`src/rtl/mac_r_pkg.sv`:
```
// rtl/mac_r_pkg.sv - shared types, CRC constants and descriptor layout for the MII receive MAC
package mac_r_pkg;

  typedef enum logic [2:0] {
    ST_IDLE = 3'd0,
    ST_PRE  = 3'd1,
    ST_DATA = 3'd2,
    ST_CHK  = 3'd3,
    ST_STAT = 3'd4,
    ST_SKIP = 3'd5
  } state_e;

  localparam logic [31:0] CRC_INIT    = 32'hFFFF_FFFF;
  localparam logic [31:0] CRC_POLY    = 32'hEDB8_8320;
  localparam logic [31:0] CRC_RESIDUE = 32'hDEBB_20E3;

  localparam int DESC_CRC_ERR = 15;
  localparam int DESC_LEN_ERR = 14;
  localparam int DESC_RX_ER   = 13;
  localparam int DESC_ALIGN   = 12;

  // One byte through the reflected CRC-32, LSB first.
  function automatic logic [31:0] crc32_byte(input logic [31:0] c, input logic [7:0] b);
    logic [31:0] r;
    r = c;
    for (int i = 0; i < 8; i++) begin
      r = (r[0] ^ b[i]) ? ((r >> 1) ^ CRC_POLY) : (r >> 1);
    end
    return r;
  endfunction

endpackage

```
`src/rtl/mac_r_crc32.sv`:
```
// rtl/mac_r_crc32.sv - byte-wide reflected CRC-32 register, no final inversion
module mac_r_crc32
  import mac_r_pkg::*;
(
  input  logic        clk,
  input  logic        rstn,
  input  logic        init,
  input  logic        calc_en,
  input  logic [7:0]  din,
  output logic [31:0] crc
);

  always_ff @(posedge clk or negedge rstn) begin
    if (!rstn) begin
      crc <= CRC_INIT;
    end else if (init) begin
      crc <= CRC_INIT;
    end else if (calc_en) begin
      crc <= crc32_byte(crc, din);
    end
  end

endmodule

```
`src/rtl/mac_r.sv`:
```
// rtl/mac_r.sv - MII receive MAC: preamble strip, byte assembly, FCS/length check, FIFO writes
module mac_r
  import mac_r_pkg::*;
#(
  parameter int MIN_LEN     = 64,
  parameter int MAX_LEN     = 1518,
  parameter int FIFO_THRESH = 2566,
  parameter int DELAY       = 2
) (
  input  logic        clk,
  input  logic        rstn,
  input  logic        rx_dv,
  input  logic        rx_er,
  input  logic [3:0]  rx_d,
  output logic        data_fifo_wr,
  output logic [7:0]  data_fifo_dout,
  input  logic [11:0] data_fifo_depth,
  output logic        ptr_fifo_wr,
  output logic [15:0] ptr_fifo_dout,
  input  logic        ptr_fifo_full,
  output logic [15:0] drop_cnt
);

  localparam logic [10:0] MIN_C = 11'(MIN_LEN);
  localparam logic [10:0] MAX_C = 11'(MAX_LEN);
  localparam logic [11:0] THR_C = 12'(FIFO_THRESH);

  // DELAY only matters to zero-delay-averse simulators; the RTL uses plain NBAs.
  if (DELAY < 0) begin : g_delay_unused
  end

  logic        dv_q, er_q;
  logic [3:0]  d_q;
  state_e      state;
  logic [3:0]  lo_nib;
  logic        odd;
  logic [10:0] cnt;
  logic        over, er_seen;
  logic        crc_init, crc_en;
  logic [31:0] crc;
  logic [15:0] desc;

  always_ff @(posedge clk or negedge rstn) begin
    if (!rstn) begin
      dv_q <= 1'b0;
      er_q <= 1'b0;
      d_q  <= 4'h0;
    end else begin
      dv_q <= rx_dv;
      er_q <= rx_er;
      d_q  <= rx_d;
    end
  end

  assign crc_init = (state == ST_PRE) && dv_q && (d_q == 4'hD);
  assign crc_en   = (state == ST_DATA) && dv_q && odd;

  mac_r_crc32 u_crc (
    .clk     (clk),
    .rstn    (rstn),
    .init    (crc_init),
    .calc_en (crc_en),
    .din     ({d_q, lo_nib}),
    .crc     (crc)
  );

  always_comb begin
    desc = {5'b0, cnt};
    desc[DESC_CRC_ERR] = (crc != CRC_RESIDUE);
    desc[DESC_LEN_ERR] = over || (cnt < MIN_C);
    desc[DESC_RX_ER]   = er_seen;
    desc[DESC_ALIGN]   = odd;
  end

  always_ff @(posedge clk or negedge rstn) begin
    if (!rstn) begin
      state          <= ST_IDLE;
      lo_nib         <= 4'h0;
      odd            <= 1'b0;
      cnt            <= 11'd0;
      over           <= 1'b0;
      er_seen        <= 1'b0;
      data_fifo_wr   <= 1'b0;
      data_fifo_dout <= 8'h00;
      ptr_fifo_wr    <= 1'b0;
      ptr_fifo_dout  <= 16'h0000;
      drop_cnt       <= 16'h0000;
    end else begin
      data_fifo_wr <= 1'b0;
      ptr_fifo_wr  <= 1'b0;
      case (state)
        ST_IDLE: if (dv_q) state <= (d_q == 4'h5) ? ST_PRE : ST_SKIP;
        ST_PRE: begin
          if (!dv_q) begin
            state <= ST_IDLE;
          end else if (d_q == 4'hD) begin
            // Space is only judged here; the threshold leaves room for a maximum frame.
            if (ptr_fifo_full || (data_fifo_depth > THR_C)) begin
              if (drop_cnt != 16'hFFFF) drop_cnt <= drop_cnt + 16'd1;
              state <= ST_SKIP;
            end else begin
              odd     <= 1'b0;
              cnt     <= 11'd0;
              over    <= 1'b0;
              er_seen <= 1'b0;
              state   <= ST_DATA;
            end
          end else if (d_q != 4'h5) begin
            state <= ST_SKIP;
          end
        end
        ST_DATA: begin
          if (!dv_q) begin
            state <= ST_CHK;
          end else begin
            if (er_q) er_seen <= 1'b1;
            odd <= ~odd;
            if (!odd) begin
              lo_nib <= d_q;
            end else if (cnt < MAX_C) begin
              data_fifo_wr   <= 1'b1;
              data_fifo_dout <= {d_q, lo_nib};
              cnt            <= cnt + 11'd1;
            end else begin
              over <= 1'b1;
            end
          end
        end
        ST_CHK: begin
          ptr_fifo_wr   <= 1'b1;
          ptr_fifo_dout <= desc;
          state         <= ST_STAT;
        end
        ST_STAT: state <= ST_IDLE;
        ST_SKIP: if (!dv_q) state <= ST_IDLE;
        default: state <= ST_IDLE;
      endcase
    end
  end

endmodule

```
`config.mk`:
```
export PLATFORM = ihp-sg13g2
export DESIGN_NAME = mac_r
export DESIGN_NICKNAME = d
export VERILOG_FILES = /design/src/rtl/mac_r_pkg.sv /design/src/rtl/mac_r_crc32.sv /design/src/rtl/mac_r.sv
export SDC_FILE = /design/constraint.sdc
export NUM_CORES = 1
export LEC_CHECK = 0
export ABC_AREA = 1
export ABC_CLOCK_PERIOD_IN_PS = 3650
export BUFFER_PORTS_ARGS = -buffer_cell sg13g2_buf_1
export CAP_MARGIN = 0
export CORE_MARGIN = 25
export CORE_UTILIZATION = 58
export DETAILED_ROUTE_END_ITERATION = 16
export PLACE_DENSITY = 0.84
export SLEW_MARGIN = 20
export SYNTH_ARGS = -nofsm -noshare
export SYNTH_HDL_FRONTEND = slang
export SYNTH_SLANG_ARGS = --single-unit
```
`constraint.sdc`:
```
create_clock -name clk -period 3.65 [get_ports clk]
set_clock_uncertainty 0.05 [all_clocks]
set_input_delay 1.095 -clock clk [delete_from_list [all_inputs] [get_ports clk]]
set_output_delay 1.095 -clock clk [all_outputs]
set_load 0.05 [all_outputs]
```
`ihp-sg13g2_excerpts/config.mk`:
```
# Some lines of ihp-sg13g2/config.mk
# A value set with ?= is a default, which the design's own settings replace.
export DONT_USE_CELLS += \
sg13g2_lgcp_1 \
sg13g2_sighold \
sg13g2_slgcp_1 \
sg13g2_dfrbp_2
export MIN_ROUTING_LAYER    ?= Metal2
export MAX_ROUTING_LAYER    ?= Metal5
```
`ihp-sg13g2_excerpts/tech.lef`:
```
# Some lines of ihp-sg13g2/lef/sg13g2_tech.lef
LAYER Metal2
  TYPE ROUTING ;
  DIRECTION VERTICAL ;
  PITCH 0.48 ;
  WIDTH 0.20 ;
END Metal2
LAYER Metal3
  TYPE ROUTING ;
  DIRECTION HORIZONTAL ;
  PITCH 0.42 ;
  WIDTH 0.20 ;
END Metal3
LAYER Metal4
  TYPE ROUTING ;
  DIRECTION VERTICAL ;
  PITCH 0.48 ;
  WIDTH 0.20 ;
END Metal4
LAYER Metal5
  TYPE ROUTING ;
  DIRECTION HORIZONTAL ;
  PITCH 0.42 ;
  WIDTH 0.20 ;
END Metal5
# Some lines of ihp-sg13g2/lef/sg13g2_stdcell.lef
SITE CoreSite
  CLASS CORE ;
  SIZE 0.48 BY 3.78 ;
END CoreSite
```
`ihp-sg13g2_excerpts/setRC.tcl`:
```
# Some lines of ihp-sg13g2/setRC.tcl
# kohm/um and pF/um, for estimates until the routed wires are extracted.
set_layer_rc -layer Metal2 -resistance 2.53519E-03 -capacitance 1.69121E-04
set_layer_rc -layer Metal3 -resistance 1.54329E-03 -capacitance 1.82832E-04
set_layer_rc -layer Metal4 -resistance 6.31424E-04 -capacitance 1.66454E-04
set_layer_rc -layer Metal5 -resistance 6.84051E-04 -capacitance 8.57431E-05
set_wire_rc -signal -resistance 2.07259E-03 -capacitance 1.73072E-04
set_wire_rc -clock -resistance 2.48603E-03 -capacitance 1.44812E-04
```
`ihp-sg13g2_excerpts/cells.lib`:
```
/* Parts of the Liberty data used for synthesis and timing (excerpt, values as in the source). It
   holds, for a selection of cell families, the type with the most instances after synthesis of run
   1. Some cells of the worst setup path after synthesis of run 1 are included. Delay tables are
   given for some arcs of that path. Everything else is left out. */
/* ihp-sg13g2/lib/sg13g2_stdcell_typ_1p20V_25C.lib */
library (sg13g2_stdcell_typ_1p20V_25C) {
  delay_model : table_lookup;
  capacitive_load_unit (1,pf);
  leakage_power_unit : "1pW";
  time_unit : "1ns";
  voltage_unit : "1V";
  input_threshold_pct_fall : 50;
  input_threshold_pct_rise : 50;
  nom_temperature : 25;
  nom_voltage : 1.2;
  output_threshold_pct_fall : 50;
  output_threshold_pct_rise : 50;
  slew_lower_threshold_pct_fall : 20;
  slew_lower_threshold_pct_rise : 20;
  slew_upper_threshold_pct_fall : 80;
  slew_upper_threshold_pct_rise : 80;
  operating_conditions (sg13g2_stdcell_typ_1p20V_25C) {
    process : 1;
    temperature : 25;
    voltage : 1.2;
  }
  lu_table_template (TIMING_DELAY_7x7ds1) {
    variable_1 : input_net_transition;
    variable_2 : total_output_net_capacitance;
  }
  cell (sg13g2_a21oi_1) {
    area : 9.072;
    pin (Y) {
      direction : "output";
      function : "!((A1*A2)+B1)";
      timing () {
        related_pin : "A1";
        timing_sense : negative_unate;
        timing_type : combinational;
        cell_rise (TIMING_DELAY_7x7ds1) {
          index_1 ("0.0186, 0.0966, 0.174, 0.3294, 0.6408, 1.263, 2.5074");
          index_2 ("0.001, 0.0234, 0.039, 0.0648, 0.108, 0.18, 0.3");
          values ( \
            "0.0469102, 0.178703, 0.268736, 0.417645, 0.666346, 1.08112, 1.77306", \
            "0.0726478, 0.211162, 0.301619, 0.450773, 0.700058, 1.11469, 1.80719", \
            "0.0867366, 0.238452, 0.33006, 0.479457, 0.728737, 1.14493, 1.8359", \
            "0.104241, 0.286579, 0.384197, 0.536899, 0.787412, 1.20277, 1.8944", \
            "0.123357, 0.362764, 0.476565, 0.644055, 0.90416, 1.32262, 2.015", \
            "0.142695, 0.469674, 0.613915, 0.814119, 1.10644, 1.5496, 2.25152", \
            "0.167298, 0.610371, 0.806202, 1.06678, 1.42268, 1.93598, 2.69387" \
          );
        }
      }
    }
    pin (A1) {
      direction : "input";
      capacitance : 0.00301392;
      rise_capacitance : 0.00298592;
      fall_capacitance : 0.00304192;
    }
    pin (A2) {
      direction : "input";
      capacitance : 0.00304949;
      rise_capacitance : 0.00309582;
      fall_capacitance : 0.00300316;
    }
    pin (B1) {
      direction : "input";
      capacitance : 0.00287829;
      rise_capacitance : 0.0029488;
      fall_capacitance : 0.00280779;
    }
  }
  cell (sg13g2_dfrbpq_1) {
    area : 48.9888;
    cell_leakage_power : 510.516;
    pin (Q) {
      direction : "output";
      function : "IQ";
    }
    pin (CLK) {
      direction : "input";
      capacitance : 0.00276968;
      rise_capacitance : 0.00296935;
      fall_capacitance : 0.00253673;
    }
    pin (D) {
      direction : "input";
      capacitance : 0.00141962;
      rise_capacitance : 0.00140953;
      fall_capacitance : 0.00142972;
    }
    pin (RESET_B) {
      direction : "input";
      capacitance : 0.00508666;
      rise_capacitance : 0.00509659;
      fall_capacitance : 0.00507838;
    }
    ff (IQ,IQN) {
      clear : "RESET_B'";
      clocked_on : "CLK";
      next_state : "D";
    }
  }
  cell (sg13g2_nand2_1) {
    area : 7.2576;
    cell_leakage_power : 81.2456;
    pin (Y) {
      direction : "output";
      function : "!(A*B)";
    }
    pin (A) {
      direction : "input";
      capacitance : 0.00288593;
      rise_capacitance : 0.00292764;
      fall_capacitance : 0.00284422;
    }
    pin (B) {
      direction : "input";
      capacitance : 0.00297812;
      rise_capacitance : 0.00309603;
      fall_capacitance : 0.0028602;
    }
  }
  cell (sg13g2_nor4_1) {
    area : 10.8864;
    pin (Y) {
      direction : "output";
      function : "!(A+B+C+D)";
      timing () {
        related_pin : "A";
        timing_sense : negative_unate;
        timing_type : combinational;
        cell_rise (TIMING_DELAY_7x7ds1) {
          index_1 ("0.0186, 0.0966, 0.174, 0.3294, 0.6408, 1.263, 2.5074");
          index_2 ("0.001, 0.0234, 0.039, 0.0648, 0.108, 0.18, 0.3");
          values ( \
            "0.11587, 0.382602, 0.56597, 0.868755, 1.37557, 2.22015, 3.62772", \
            "0.141161, 0.408673, 0.592505, 0.895954, 1.40331, 2.24826, 3.6561", \
            "0.158012, 0.427982, 0.612178, 0.915749, 1.42368, 2.26837, 3.67606", \
            "0.18102, 0.462158, 0.646941, 0.950795, 1.46273, 2.30383, 3.71338", \
            "0.208862, 0.519243, 0.710474, 1.01744, 1.52613, 2.37165, 3.78028", \
            "0.236476, 0.607658, 0.814623, 1.13724, 1.65633, 2.50466, 3.91235", \
            "0.267911, 0.735866, 0.97832, 1.33281, 1.88841, 2.76148, 4.1777" \
          );
        }
      }
    }
    pin (A) {
      direction : "input";
      capacitance : 0.00298675;
      rise_capacitance : 0.0029524;
      fall_capacitance : 0.00302109;
    }
    pin (B) {
      direction : "input";
      capacitance : 0.003003;
      rise_capacitance : 0.00299387;
      fall_capacitance : 0.00301212;
    }
    pin (C) {
      direction : "input";
      capacitance : 0.00297233;
      rise_capacitance : 0.00298617;
      fall_capacitance : 0.00295848;
    }
    pin (D) {
      direction : "input";
      capacitance : 0.00283259;
      rise_capacitance : 0.00292446;
      fall_capacitance : 0.00274073;
    }
  }
  cell (sg13g2_o21ai_1) {
    area : 9.072;
    cell_leakage_power : 126.64;
    pin (Y) {
      direction : "output";
      function : "!((A1+A2)*B1)";
    }
    pin (A1) {
      direction : "input";
      capacitance : 0.00337155;
      rise_capacitance : 0.00346418;
      fall_capacitance : 0.00327892;
    }
    pin (A2) {
      direction : "input";
      capacitance : 0.0033406;
      rise_capacitance : 0.00352754;
      fall_capacitance : 0.00315366;
    }
    pin (B1) {
      direction : "input";
      capacitance : 0.00320963;
      rise_capacitance : 0.00329962;
      fall_capacitance : 0.00311964;
    }
  }
}
```
=== Use of the excerpt's cells after synthesis of run 1 ===
{| class="wikitable"
|+ Instances and area
! cell !! number !! total area (µm²)
|-
| dfrbpq_1 || 100 || 4898.9
|-
| nand2_1 || 80 || 580.6
|-
| o21ai_1 || 74 || 671.3
|-
| a21oi_1 || 31 || 281.2
|-
| nor4_1 || 6 || 65.3
|-
| other types (26) || 287 || 2859.4
|-
| all cells || 578 || 9356.7
|}

=== Cell delays on the worst setup path before layout of run 1 ===
Ideal clock, no wire load.

* Kind: input to register
* Arrival at the input port: 1.0950 ns

{| class="wikitable"
|+ Arcs
! cell !! timing arc !! edges !! slew at the input (ns) !! fanout !! load capacitance (pF) !! arc delay (ns) !! output arrival (ns)
|-
| nor4_1 || A -> Y || fall -> rise || 0.0000 || 1 || 0.0029 || 0.1326 || 1.2276
|-
| nand3_1 || A -> Y || rise -> fall || 0.1115 || 1 || 0.0028 || 0.0850 || 1.3126
|-
| nand2_1 || A -> Y || fall -> rise || 0.0645 || 1 || 0.0029 || 0.0417 || 1.3543
|-
| nand2_1 || A -> Y || rise -> fall || 0.0318 || 1 || 0.0028 || 0.0420 || 1.3963
|-
| nand2_1 || A -> Y || fall -> rise || 0.0314 || 2 || 0.0058 || 0.0408 || 1.4371
|-
| nand3_1 || A -> Y || rise -> fall || 0.0361 || 2 || 0.0059 || 0.0799 || 1.5170
|-
| a21oi_1 || A1 -> Y || fall -> rise || 0.0832 || 5 || 0.0136 || 0.1453 || 1.6624
|-
| nand3_1 || A -> Y || rise -> fall || 0.1408 || 2 || 0.0051 || 0.1076 || 1.7699
|-
| buf_1 || A -> X || fall -> fall || 0.0859 || 10 || 0.0284 || 0.1487 || 1.9186
|-
| nand2_1 || A -> Y || fall -> rise || 0.0953 || 1 || 0.0029 || 0.0507 || 1.9693
|-
| nand2_1 || A -> Y || rise -> fall || 0.0384 || 1 || 0.0014 || 0.0378 || 2.0072
|}

* Data arrival time: 2.0072 ns
* Data required time: 3.4804 ns
* Path slack: 1.4733 ns

==> results of run 1 <==
state kept, by name, indices dropped and copies added, names as in the netlist:
| name | cells |
|---|---|
| cnt | 11 |
| d_q | 4 |
| data_fifo_dout | 8 |
| data_fifo_wr | 1 |
| drop_cnt | 16 |
| dv_q | 1 |
| er_q | 1 |
| er_seen | 1 |
| lo_nib | 4 |
| odd | 1 |
| over | 1 |
| ptr_fifo_dout | 15 |
| ptr_fifo_wr | 1 |
| state | 3 |
| u_crc.crc | 32 |
tightest hold or removal path, delay by kind of cell, from the launching register on:
| family | cells | cell delay (ps) |
|---|---|---|
| flip-flops | 1 | 180 |
| AND/OR/NAND/NOR | 1 | 40 |
| AO/OA/AOI/OAI | 1 | 40 |
synthesized netlist by cell type:
library cell and count:
a21o_1 5, a21oi_1 31, a22oi_1 3, and2_1 3, and3_1 1, buf_1 15
buf_16 1, buf_2 7, buf_4 1, dfrbpq_1 100, inv_1 69, inv_2 1
mux2_1 6, nand2_1 80, nand2_2 9, nand2b_1 3, nand2b_2 1, nand3_1 24
nand3b_1 1, nand4_1 15, nor2_1 26, nor2_2 1, nor2b_1 4, nor2b_2 1
nor3_1 16, nor3_2 3, nor4_1 6, o21ai_1 74, tielo 1, xnor2_1 53
xor2_1 17
worst max path at each step:
stage                     endpoint  slack (ps)  cells after the start
after global routing        cnt[0]        1070                     12
after floorplan            cnt[10]        1470                     11
final                       cnt[0]        1220                     12
after CTS                   cnt[0]        1240                     12
after global placement      cnt[0]        1010                     12
after detailed placement    cnt[0]         890                     12
cells in the final DEF (no fill, tap or decap), types with 17 or more instances in the layout:
cell type and instances:
buf_1 98, o21ai_1 74, nor2_1 26, xnor2_1 53, dfrbpq_1 100, nand2_1 80
nand3_1 24, xor2_1 17, inv_1 81, a21oi_1 31
kinds of logic (layout without fill, tap and decap cells):
| group | after synthesis | after routing | share of synthesized area [%] |
|---|---|---|---|
| multiplexers | 6 | 6 | 1.163 |
| buffers and inverters | 94 | 197 | 6.574 |
| AO/OA/AOI/OAI | 113 | 113 | 11.21 |
| AND/OR/NAND/NOR | 194 | 194 | 17.76 |
| XOR/XNOR | 70 | 70 | 10.86 |
| flip-flops | 100 | 100 | 52.36 |
| other | 1 | 1 | 0.07757 |
power by group:
part / internal, W / switching (W)
clock network: 0.000341 / 0.000280
logic: 0.0000768 / 0.000155
registers: 0.00155 / 0.0000296
per-stage QoR:
stage,instances,worst slack (ps),total power (W)
after CTS,681,1244,0.002443
after floorplan,578,1473,0.001758
after global placement,652,1007,0.001815
after global routing,681,1073,0.002512
final,681,1216,0.002434
after detailed placement,652,892.0,0.001827
final cells by class:
class	instances	area (µm²)	share of cell area (%)
clock inverters	12	65.32	0.6346
clock buffers	17	391.9	3.808
repair buffers	98	711.2	6.910
flip-flops and latches	100	4899	47.59
inverters	70	382.8	3.719
multi-input cells	383	3836	37.26
tie cells	1	7.258	0.07051
per-layer routing:
layer	vias to the layer above	global-route usage (%)
Metal5	-	0
Metal4	4	0.3730
Metal3	112	11.17
Metal2	1874	19.18
Metal1	2158	-
==> impl_results.md, run 1 <==
- Status: complete, but fails checks
- Failing checks: max-fanout violations
- Crit Reg-Reg Endpoint: u_crc.crc[20]
- Fin util: 65.36%
- Final hold vios: 0
- Fin crit period: about 2400 ps
- PortBufs: slightly above 60
- Critical path's largest stage delay: approximately 320 ps
- Vias post-DR: 4148
- Sink Count: 100
- Hold path cells: 2
- Vias per Instance: 6.091
- Leak: 396.4 nW
- Die width: around 180 µm
- Worst hold start: ptr_fifo_dout[9]
- Max Slew Vio Count: 0
- Finished Cell Area: approximately 10000 µm²
- Setup CP Type: in -> reg
- Cell Area, Placed: a little under 10000 µm²
- Data required, critical path: 3820 ps
- CP Capture Type: flip-flop
- Max FO, Critical Path: 8
- Clock root buffer: buf_4
- Drt total wl: 16.98 mm
- Core region area: ~16000 µm²
- # IOs: 63
- Worst path buffer plus inverter count: 2
- WL Metal3: between 7 and 8 mm
- Kind of start point of the critical path: primary input
- Unique cell type count in the Yosys netlist: 31
- Wire length on Metal4: 737 µm
- Drc violations: 0
- Yosys top cell by area: dfrbpq_1
- Top delay family on crit path: simple AND/OR/NAND/NOR gates
- CTS tree: done
- Post-cts gate resize count: 0
- Hold crit path type: reg -> reg
- Reg2reg setup slack: 1440 ps
- Syn_nets: roughly 600
- DRT iter0 DRCs: 290
- CP startpoint: data_fifo_depth[8]
- Max-fanout violation count: 1
- Dpl hpwl: 13.17 mm
- Total GRT Usage: under 10%
- Clock latency on the worst-skew pair: 340 ps
- Metal2 wire length: between 8 and 9 mm
- CTS Hold Bufs: 0
- Crit share post-route: 66.68%
- Power Density: 236.5 nW/µm²
- Measured slew at the worst slew-check pin: 545.1 ps
- Max frequency: 0.4109 GHz
- Num tapcells: 0
- Global route overflow: 0
- Top layer in use: Metal5
- Fraction of layout instances using a drive strength above 1: 4.846%
- H-tree levels: 4
- Setup violators final: 0
- Vias in the first global route: 4246
- DRT antenna net count: 0
- Crit-path slowest cell: nand3_1
- # Max-Cap Violations: 0
- ANT cells: 0
- Synth top area share: 52.36%
- Largest net degree at the start of global routing: 17
- Antenna violations before repair: 0
- Worst flop-to-flop path startpoint: lo_nib[1]
- Nets: 692
- Max VDD drop: 3093 µV
- Post-Syn Area per Cell: around 16 µm²
- Yosys reg bits: 100
- Synth warn: 1
- Initial core utilization: 59.42%
- Top cells by area, synth: dfrbpq_1, xnor2_1, o21ai_1, nand2_1, inv_1
- First-pass GRT wire length: ~27 mm
- GPL Wtd Cong: 0.5599
- Clock Tree Buf Depth: 2
- Setup TNS: 0 ps
- Slew HR: 78.26%
- Fillers: 755
- Seq/Total Area, Yosys: 52.36%
- Row cnt: 33
- Crit-path cells: buf_1 -> nor4_1 -> nand3_1 -> nand2_1 -> nand2_1 -> nand2_1 -> nand3_1 -> a21oi_1 -> nand3_1 -> buf_1 -> nor2_1 -> nor2_1
- Critical Path AT: ~2600 ps
- Clock slew at reported path FFs: 40 ps
- Min Hold Slack: 238.2 ps
- Syn-to-layout area delta: 10.01%
- Cts bufs inserted: 17
- # Post-CTS Setup Buffers: 0
- R2r worst-path depth: 7
- Unrepaired setup endpoints after global routing: false
- Die Y-Extent: around 180 µm
- DR WL/cell: about 25 µm
- Cell area after synthesis: 9357 µm²
- Die ar.: 31330 µm²
- Hold endpoint: ptr_fifo_dout[9]
- DRT Pass-1 Iters: 4
- Cell count after synthesis: 578
Power figures use the tool's default switching activity.
==> inputs of run 2 (changes only) <==
Settings changed: ABC_CLOCK_PERIOD_IN_PS 3650 to 2400.
Clock period 3.65 ns to 2.4 ns, I/O delays scaled along.
==> run 2 against run 1 <==
Effect of this change: the flow still finishes with violations (max-fanout violations); sequential power increased by 53%; global-route usage down 0.13 points; count of clock-buffer cells in the layout unchanged; via count up 2.1%; sequential share of layout area shrank 0.40 points; hold slack got worse by 4.2 ps; cell count increased by 1.8%; worst setup slack worse by 740 ps; total power rose by 52%; combinational power up 56%; critical path type is now reg -> reg; largest power group unchanged.
==> impl_results.md, run 2 (synthesis gave the netlist of run 1 again) <==
- Syn-to-layout area delta: 10.94% (was 10.01%)
- Cts bufs inserted: 17 (unchanged)
- DR WL/cell: 24.10 µm (was 24.93 µm)
- Hold path cells: 2 (unchanged)
- Global route overflow: 0 (unchanged)
- H-tree levels: 4 (unchanged)
- DRT antenna net count: 0 (unchanged)
- Crit share post-route: 79.96%
- Max-fanout violation count: 1 (unchanged)
- Critical Path AT: 2080 ps (was 2600 ps)
- Max FO, Critical Path: 7 (was 8)
- # Post-CTS Setup Buffers: 0 (unchanged)
- Largest registers: u_crc.crc: 32 flops, drop_cnt: 16 flops, ptr_fifo_dout: 15 flops (unchanged)
- Hold crit path type: reg -> reg (unchanged)
- Core region area: 15750 µm² (unchanged)
- Worst slack, placed: 236.8 ps (was 892.0 ps)
- Dpl hpwl: 13.18 mm (was 13.17 mm)
- DRT Pass-1 Iters: 5 (was 4)
- Worst hold start: ptr_fifo_dout[10] (was ptr_fifo_dout[9])
- Setup CP Type: reg -> reg (was in -> reg)
- Initial core utilization: 59.42% (unchanged)
- Vias in the first global route: 4262 (was 4246)
- PortBufs: 61 (unchanged)
- Clock slew at reported path FFs: 40 ps (about the same)
- Nets: 704 (was 692)
- Num tapcells: 0 (unchanged)
- Placed insts: 664 (was 652)
- Measured slew at the worst slew-check pin: 466.8 ps (was 545.1 ps)
- Kind of start point of the critical path: flip-flop (was primary input)
- R2r worst-path depth: 10 (was 7)
- Worst flop-to-flop path startpoint: drop_cnt[0] (was lo_nib[1])
- ANT cells: 0 (unchanged)
- Fin crit period: 1919 ps
- Top reg by flops: u_crc.crc (unchanged)
- Vias per Instance: 6.113 (was 6.091)
- Crit Reg-Reg Endpoint: drop_cnt[0] (was u_crc.crc[20])
- Failing checks: max-fanout violations (unchanged)
- CP Capture Type: flip-flop (unchanged)
- Fillers: 740 (was 755)
- Unrepaired setup endpoints after global routing: false (unchanged)
- Die ar.: 31330 µm² (unchanged)
- Die width: 177.0 µm (unchanged)
- Sink Count: 100 (unchanged)
- GPL Wtd Cong: 0.5636 (was 0.5599)
- Leak: 393.4 nW (was 396.4 nW)
- Drc violations: 0 (unchanged)
- Data required, critical path: 2560 ps (was 3820 ps)
- Drt total wl: 16.70 mm (was 16.98 mm)
- Fraction of layout instances using a drive strength above 1: 4.762% (was 4.846%)
- Row cnt: 33 (unchanged)
- Most common cell after layout, fill and taps aside: buf_1 (was dfrbpq_1)
- Min Hold Slack: 234.0 ps (was 238.2 ps)
- Largest net degree at the start of global routing: 17 (unchanged)
- Max VDD drop: 7036 µV (was 3093 µV)
- Power Density: 356.2 nW/µm² (was 236.5 nW/µm²)
- Post-Layout Cell Count: 693 (was 681)
- Setup violators final: 0 (unchanged)
- Reg2reg setup slack: 480 ps (was 1440 ps)
- DRT iter0 DRCs: 259 (was 290)
- CTS tree: done (unchanged)
- Final hold vios: 0 (unchanged)
- Hold endpoint: ptr_fifo_dout[10] (was ptr_fifo_dout[9])
- Clock root buffer: buf_4 (unchanged)
- # IOs: 63 (unchanged)
- First-pass GRT wire length: 26.81 mm (was 27.36 mm)
- Max reg flops: 32 (unchanged)
- Clock Tree Buf Depth: 2 (unchanged)
- Status: complete, but fails checks (unchanged)
- Vias post-DR: 4236 (was 4148)
- Max frequency: between 0.5 and 0.6 GHz
- Antenna violations before repair: 0 (unchanged)
- # Max-Cap Violations: 0 (unchanged)
- Die Y-Extent: 177.0 µm (unchanged)
- Most frequent cells in the layout: buf_1, dfrbpq_1, inv_1 (was dfrbpq_1, buf_1, inv_1)
- Post-cts gate resize count: 0 (unchanged)
- CTS Hold Bufs: 0 (unchanged)
- Slew HR: 81.38% (was 78.26%)
- Max Slew Vio Count: 0 (unchanged)
- Setup TNS: 0 ps (unchanged)
- Total GRT Usage: 7.316% (was 7.445%)
- Final WS setup: 481.0 ps (was 1216 ps)
- Clock latency on the worst-skew pair: 340 ps (about the same)
[run 2: cell count changes in the layout (fill, tap and decap cells not counted), sizes merged]
cell	before	now
buf	115	127
[run 2: layout make-up]
| type | count | area [µm²] | area share (%) |
|---|---|---|---|
| flip-flops and latches | 100 | 4899 | 47.19 |
| multi-input cells | 383 | 3836 | 36.95 |
| repair buffers | 110 | 798.3 | 7.691 |
| clock buffers | 17 | 391.9 | 3.776 |
| inverters | 70 | 382.8 | 3.688 |
| clock inverters | 12 | 65.32 | 0.6293 |
| tie cells | 1 | 7.258 | 0.06992 |
[run 2: stage by stage]
step	power [W]	utilization [%]	area, µm²
global placement	0.002769	63.01	9923
global route	0.003826	65.92	10380
detailed placement	0.002786	63.01	9923
floorplan	0.002674	-	9357
CTS	0.003707	65.92	10380
finish	0.003697	65.92	10380
[run 2: critical path, cell delays in order, from the launching register on]
cell and delay [ps]:
dfrbpq_1 230, nand2_2 80, nor3_2 160, nand4_1 250, nor3_2 140, nand3_1 170
nor3_2 90, nand3_1 200, buf_1 200, nand2_2 110, xnor2_1 100
[run 2: worst max-delay path by stage]
stage,startpoint,to,depth (start not counted)
floorplan,data_fifo_depth[8],cnt[10],11
detailed placement,data_fifo_depth[4],cnt[1],12
global placement,data_fifo_depth[8],cnt[1],12
global route,drop_cnt[0],drop_cnt[5],11
finish,drop_cnt[0],drop_cnt[0],10
CTS,drop_cnt[0],drop_cnt[0],10
[run 2: per-layer routing]
metal   track usage, %  vias up  wire length [µm]
Metal1               -     2192                 -
Metal2           18.51     1910              8821
Metal3           11.21      131              7098
Metal4          0.4160        3               752
Metal5               0        -                27
[run 2: where the power goes]
part / internal [W] / switching [W]
Clock: 0.000518 / 0.000413
Combinational: 0.000123 / 0.000238
Sequential: 0.00236 / 0.0000463
==> inputs of run 3 (changes only) <==
Settings changed: ABC_CLOCK_PERIOD_IN_PS 2400 to 1600, CORE_UTILIZATION 58 to 53, PLACE_DENSITY 0.84 to 0.81.
Clock period 2.4 ns to 1.6 ns, I/O delays scaled along.
==> run 3 against run 2 <==
Effect of this change: the flow still finishes with violations (max-fanout violations); worst setup slack got worse by 460 ps; sequential cell count did not move; global-route usage about the same; via count grew 4.5%; fmax grew 21%; cell count rose by 6.2%; design area grew 6.0%; combinational power rose by 71%; largest power group unchanged; highest routed layer unchanged.
==> impl_results.md, run 3 (synthesis gave the netlist of run 1 again) <==
- Clock slew at reported path FFs: 40 ps (about the same)
- Post-Layout Cell Count: 736 (was 693)
- Drc violations: 0 (unchanged)
- Max VDD drop: 13820 µV (was 7036 µV)
- Clock latency on the worst-skew pair: 340 ps (about the same)
- Nets: 744 (was 704)
- Most frequent cells in the layout: buf_1, dfrbpq_1, inv_1 (unchanged)
- Kind of start point of the critical path: flip-flop (unchanged)
- Clock Tree Buf Depth: 2 (unchanged)
- DR WL/cell: 24.20 µm (was 24.10 µm)
- First-pass GRT wire length: 28.50 mm (was 26.81 mm)
- Max-fanout violation count: 1 (unchanged)
- Power Density: 513.1 nW/µm² (was 356.2 nW/µm²)
- Fin util: 64.84% (was 65.92%)
- Row cnt: 34 (was 33)
- Most used cell along the critical path: nor3_2 (unchanged)
- Finished Cell Area: 11000 µm² (was 10380 µm²)
- H-tree levels: 4 (unchanged)
- Data required, critical path: 1760 ps (was 2560 ps)
- CTS tree: done (unchanged)
- Setup violators final: 0 (unchanged)
- Fillers: 832 (was 740)
- Final Power: 0.005645 W (was 0.003697 W)
- Max Slew Vio Count: 0 (unchanged)
- Critical Path AT: 1740 ps (was 2080 ps)
- Fraction of layout instances using a drive strength above 1: 10.19% (was 4.762%)
- Syn-to-layout area delta: 17.57% (was 10.94%)
- Measured slew at the worst slew-check pin: 367.5 ps (was 466.8 ps)
- DRT iter0 DRCs: 345 (was 259)
- DRT antenna net count: 0 (unchanged)
- Leak: 435.0 nW (was 393.4 nW)
- Vias in the first global route: 4405 (was 4262)
- Worst path buffer plus inverter count: 1 (unchanged)
- Fin crit period: 1582 ps (was 1919 ps)
- Drt total wl: 17.81 mm (was 16.70 mm)
- Critical path's largest stage delay: 190 ps (was 250 ps)
- Placed insts: 687 (was 664)
- Crit share post-route: 98.90% (was 79.96%)
- Largest registers: u_crc.crc: 32 flops, drop_cnt: 16 flops, ptr_fifo_dout: 15 flops (unchanged)
- # Max-Cap Violations: 0 (unchanged)
- Max reg flops: 32 (unchanged)
- Max frequency: 0.6320 GHz (was 0.5211 GHz)
- Dpl hpwl: 13.95 mm (was 13.18 mm)
- Max FO, Critical Path: 7 (unchanged)
- Largest net degree at the start of global routing: 17 (unchanged)
- ANT cells: 0 (unchanged)
- Vias post-DR: 4425 (was 4236)
- Final hold vios: 0 (unchanged)
- Top delay family on crit path: simple AND/OR/NAND/NOR gates (unchanged)
- CTS Hold Bufs: 0 (unchanged)
- Status: complete, but fails checks (unchanged)
- Die ar.: 33440 µm² (was 31330 µm²)
- PortBufs: 61 (unchanged)
- DRT Pass-1 Iters: 4 (was 5)
- Total GRT Usage: 7.321% (was 7.316%)
- CP Capture Type: flip-flop (unchanged)
- Sink Count: 100 (unchanged)
- Vias per Instance: 6.012 (was 6.113)
- Crit-path cells: nand2_2 -> nor3_2 -> nand4_1 -> nor3_2 -> nand3_1 -> nor3_2 -> nand3_1 -> buf_4 -> nand2_2 -> xnor2_1 (was nand2_2 -> nor3_2 -> nand4_1 -> nor3_2 -> nand3_1 -> nor3_2 -> nand3_1 -> buf_1 -> nand2_2 -> xnor2_1)
- Clock root buffer: buf_4 (unchanged)
- Failing checks: max-fanout violations (unchanged)
- Die width: 182.9 µm (was 177.0 µm)
- Global route overflow: 0 (unchanged)
- Antenna violations before repair: 0 (unchanged)
- Initial core utilization: 55.16% (was 59.42%)
- Die Y-Extent: 182.9 µm (was 177.0 µm)
- Cell Area, Placed: 10320 µm² (was 9923 µm²)
- Num tapcells: 0 (unchanged)
- Top reg by flops: u_crc.crc (unchanged)
- Most common cell after layout, fill and taps aside: buf_1 (unchanged)
- Hold crit path type: in -> reg (was reg -> reg)
- GPL Wtd Cong: 0.5639 (was 0.5636)
- Cts bufs inserted: 17 (unchanged)
- Crit-path slowest cell: dfrbpq_2 (was nand4_1)
- Setup CP Type: reg -> reg (unchanged)
- Core region area: 16960 µm² (was 15750 µm²)
- # IOs: 63 (unchanged)
- Slew HR: 85.34% (was 81.38%)
- Unrepaired setup endpoints after global routing: true (was false)
==> run 3: cell type report <==
| cell class | instances | area [µm²] | area share [%] |
|---|---|---|---|
| flip-flops and latches | 100 | 4906 | 44.60 |
| multi-input cells | 383 | 3868 | 35.16 |
| repair buffers | 150 | 1355 | 12.32 |
| clock buffers | 20 | 413.7 | 3.761 |
| inverters | 70 | 384.7 | 3.497 |
| clock inverters | 12 | 65.32 | 0.5938 |
| tie cells | 1 | 7.258 | 0.06597 |
==> run 3: where the power goes <==
group          internal, W  total, W  switching [W]
registers          0.00354   0.00360      0.0000592
logic             0.000233  0.000619       0.000385
clock network     0.000799   0.00142       0.000626
==> run 3: layer usage <==
metal   wire length [µm]  vias to the layer above  track usage, %
Metal3              7844                      108           11.34
Metal5                 2                        -               0
Metal4               737                        2         0.02674
Metal2              9224                     2032           18.74
Metal1                 -                     2283               -
==> run 3: repair_timing <==
action	CTS	global route
endpoints found under the setup margin	3	27
pin swaps	1	8
setup buffers	3	14
gates resized for setup	0	16
==> run 3: final timing paths <==
check | startpoint | to | slack [ps] | cells past startpoint
max | drop_cnt[0] | drop_cnt[0] | 20 | 10
min | rx_d[0] | d_q[0] | 170 | 1
max reg2reg | drop_cnt[0] | drop_cnt[0] | 20 | 10
min reg2reg | er_seen | er_seen | 230 | 2
max in group asynchronous | rstn | cnt[9] | 640 | 3
min in group asynchronous | rstn | u_crc.crc[21] | 640 | 2
==> run 3: stage by stage <==
step	worst slack (ps)	hold slack [ps]	TNS (ps)
after CTS	20.44	145.9	0
after global placement	-94.30	225.4	-930.0
after floorplan	17.85	211.3	0
after global routing	-98.34	115.0	-1223
final	17.67	165.1	0
after detailed placement	-161.1	226.7	-2071
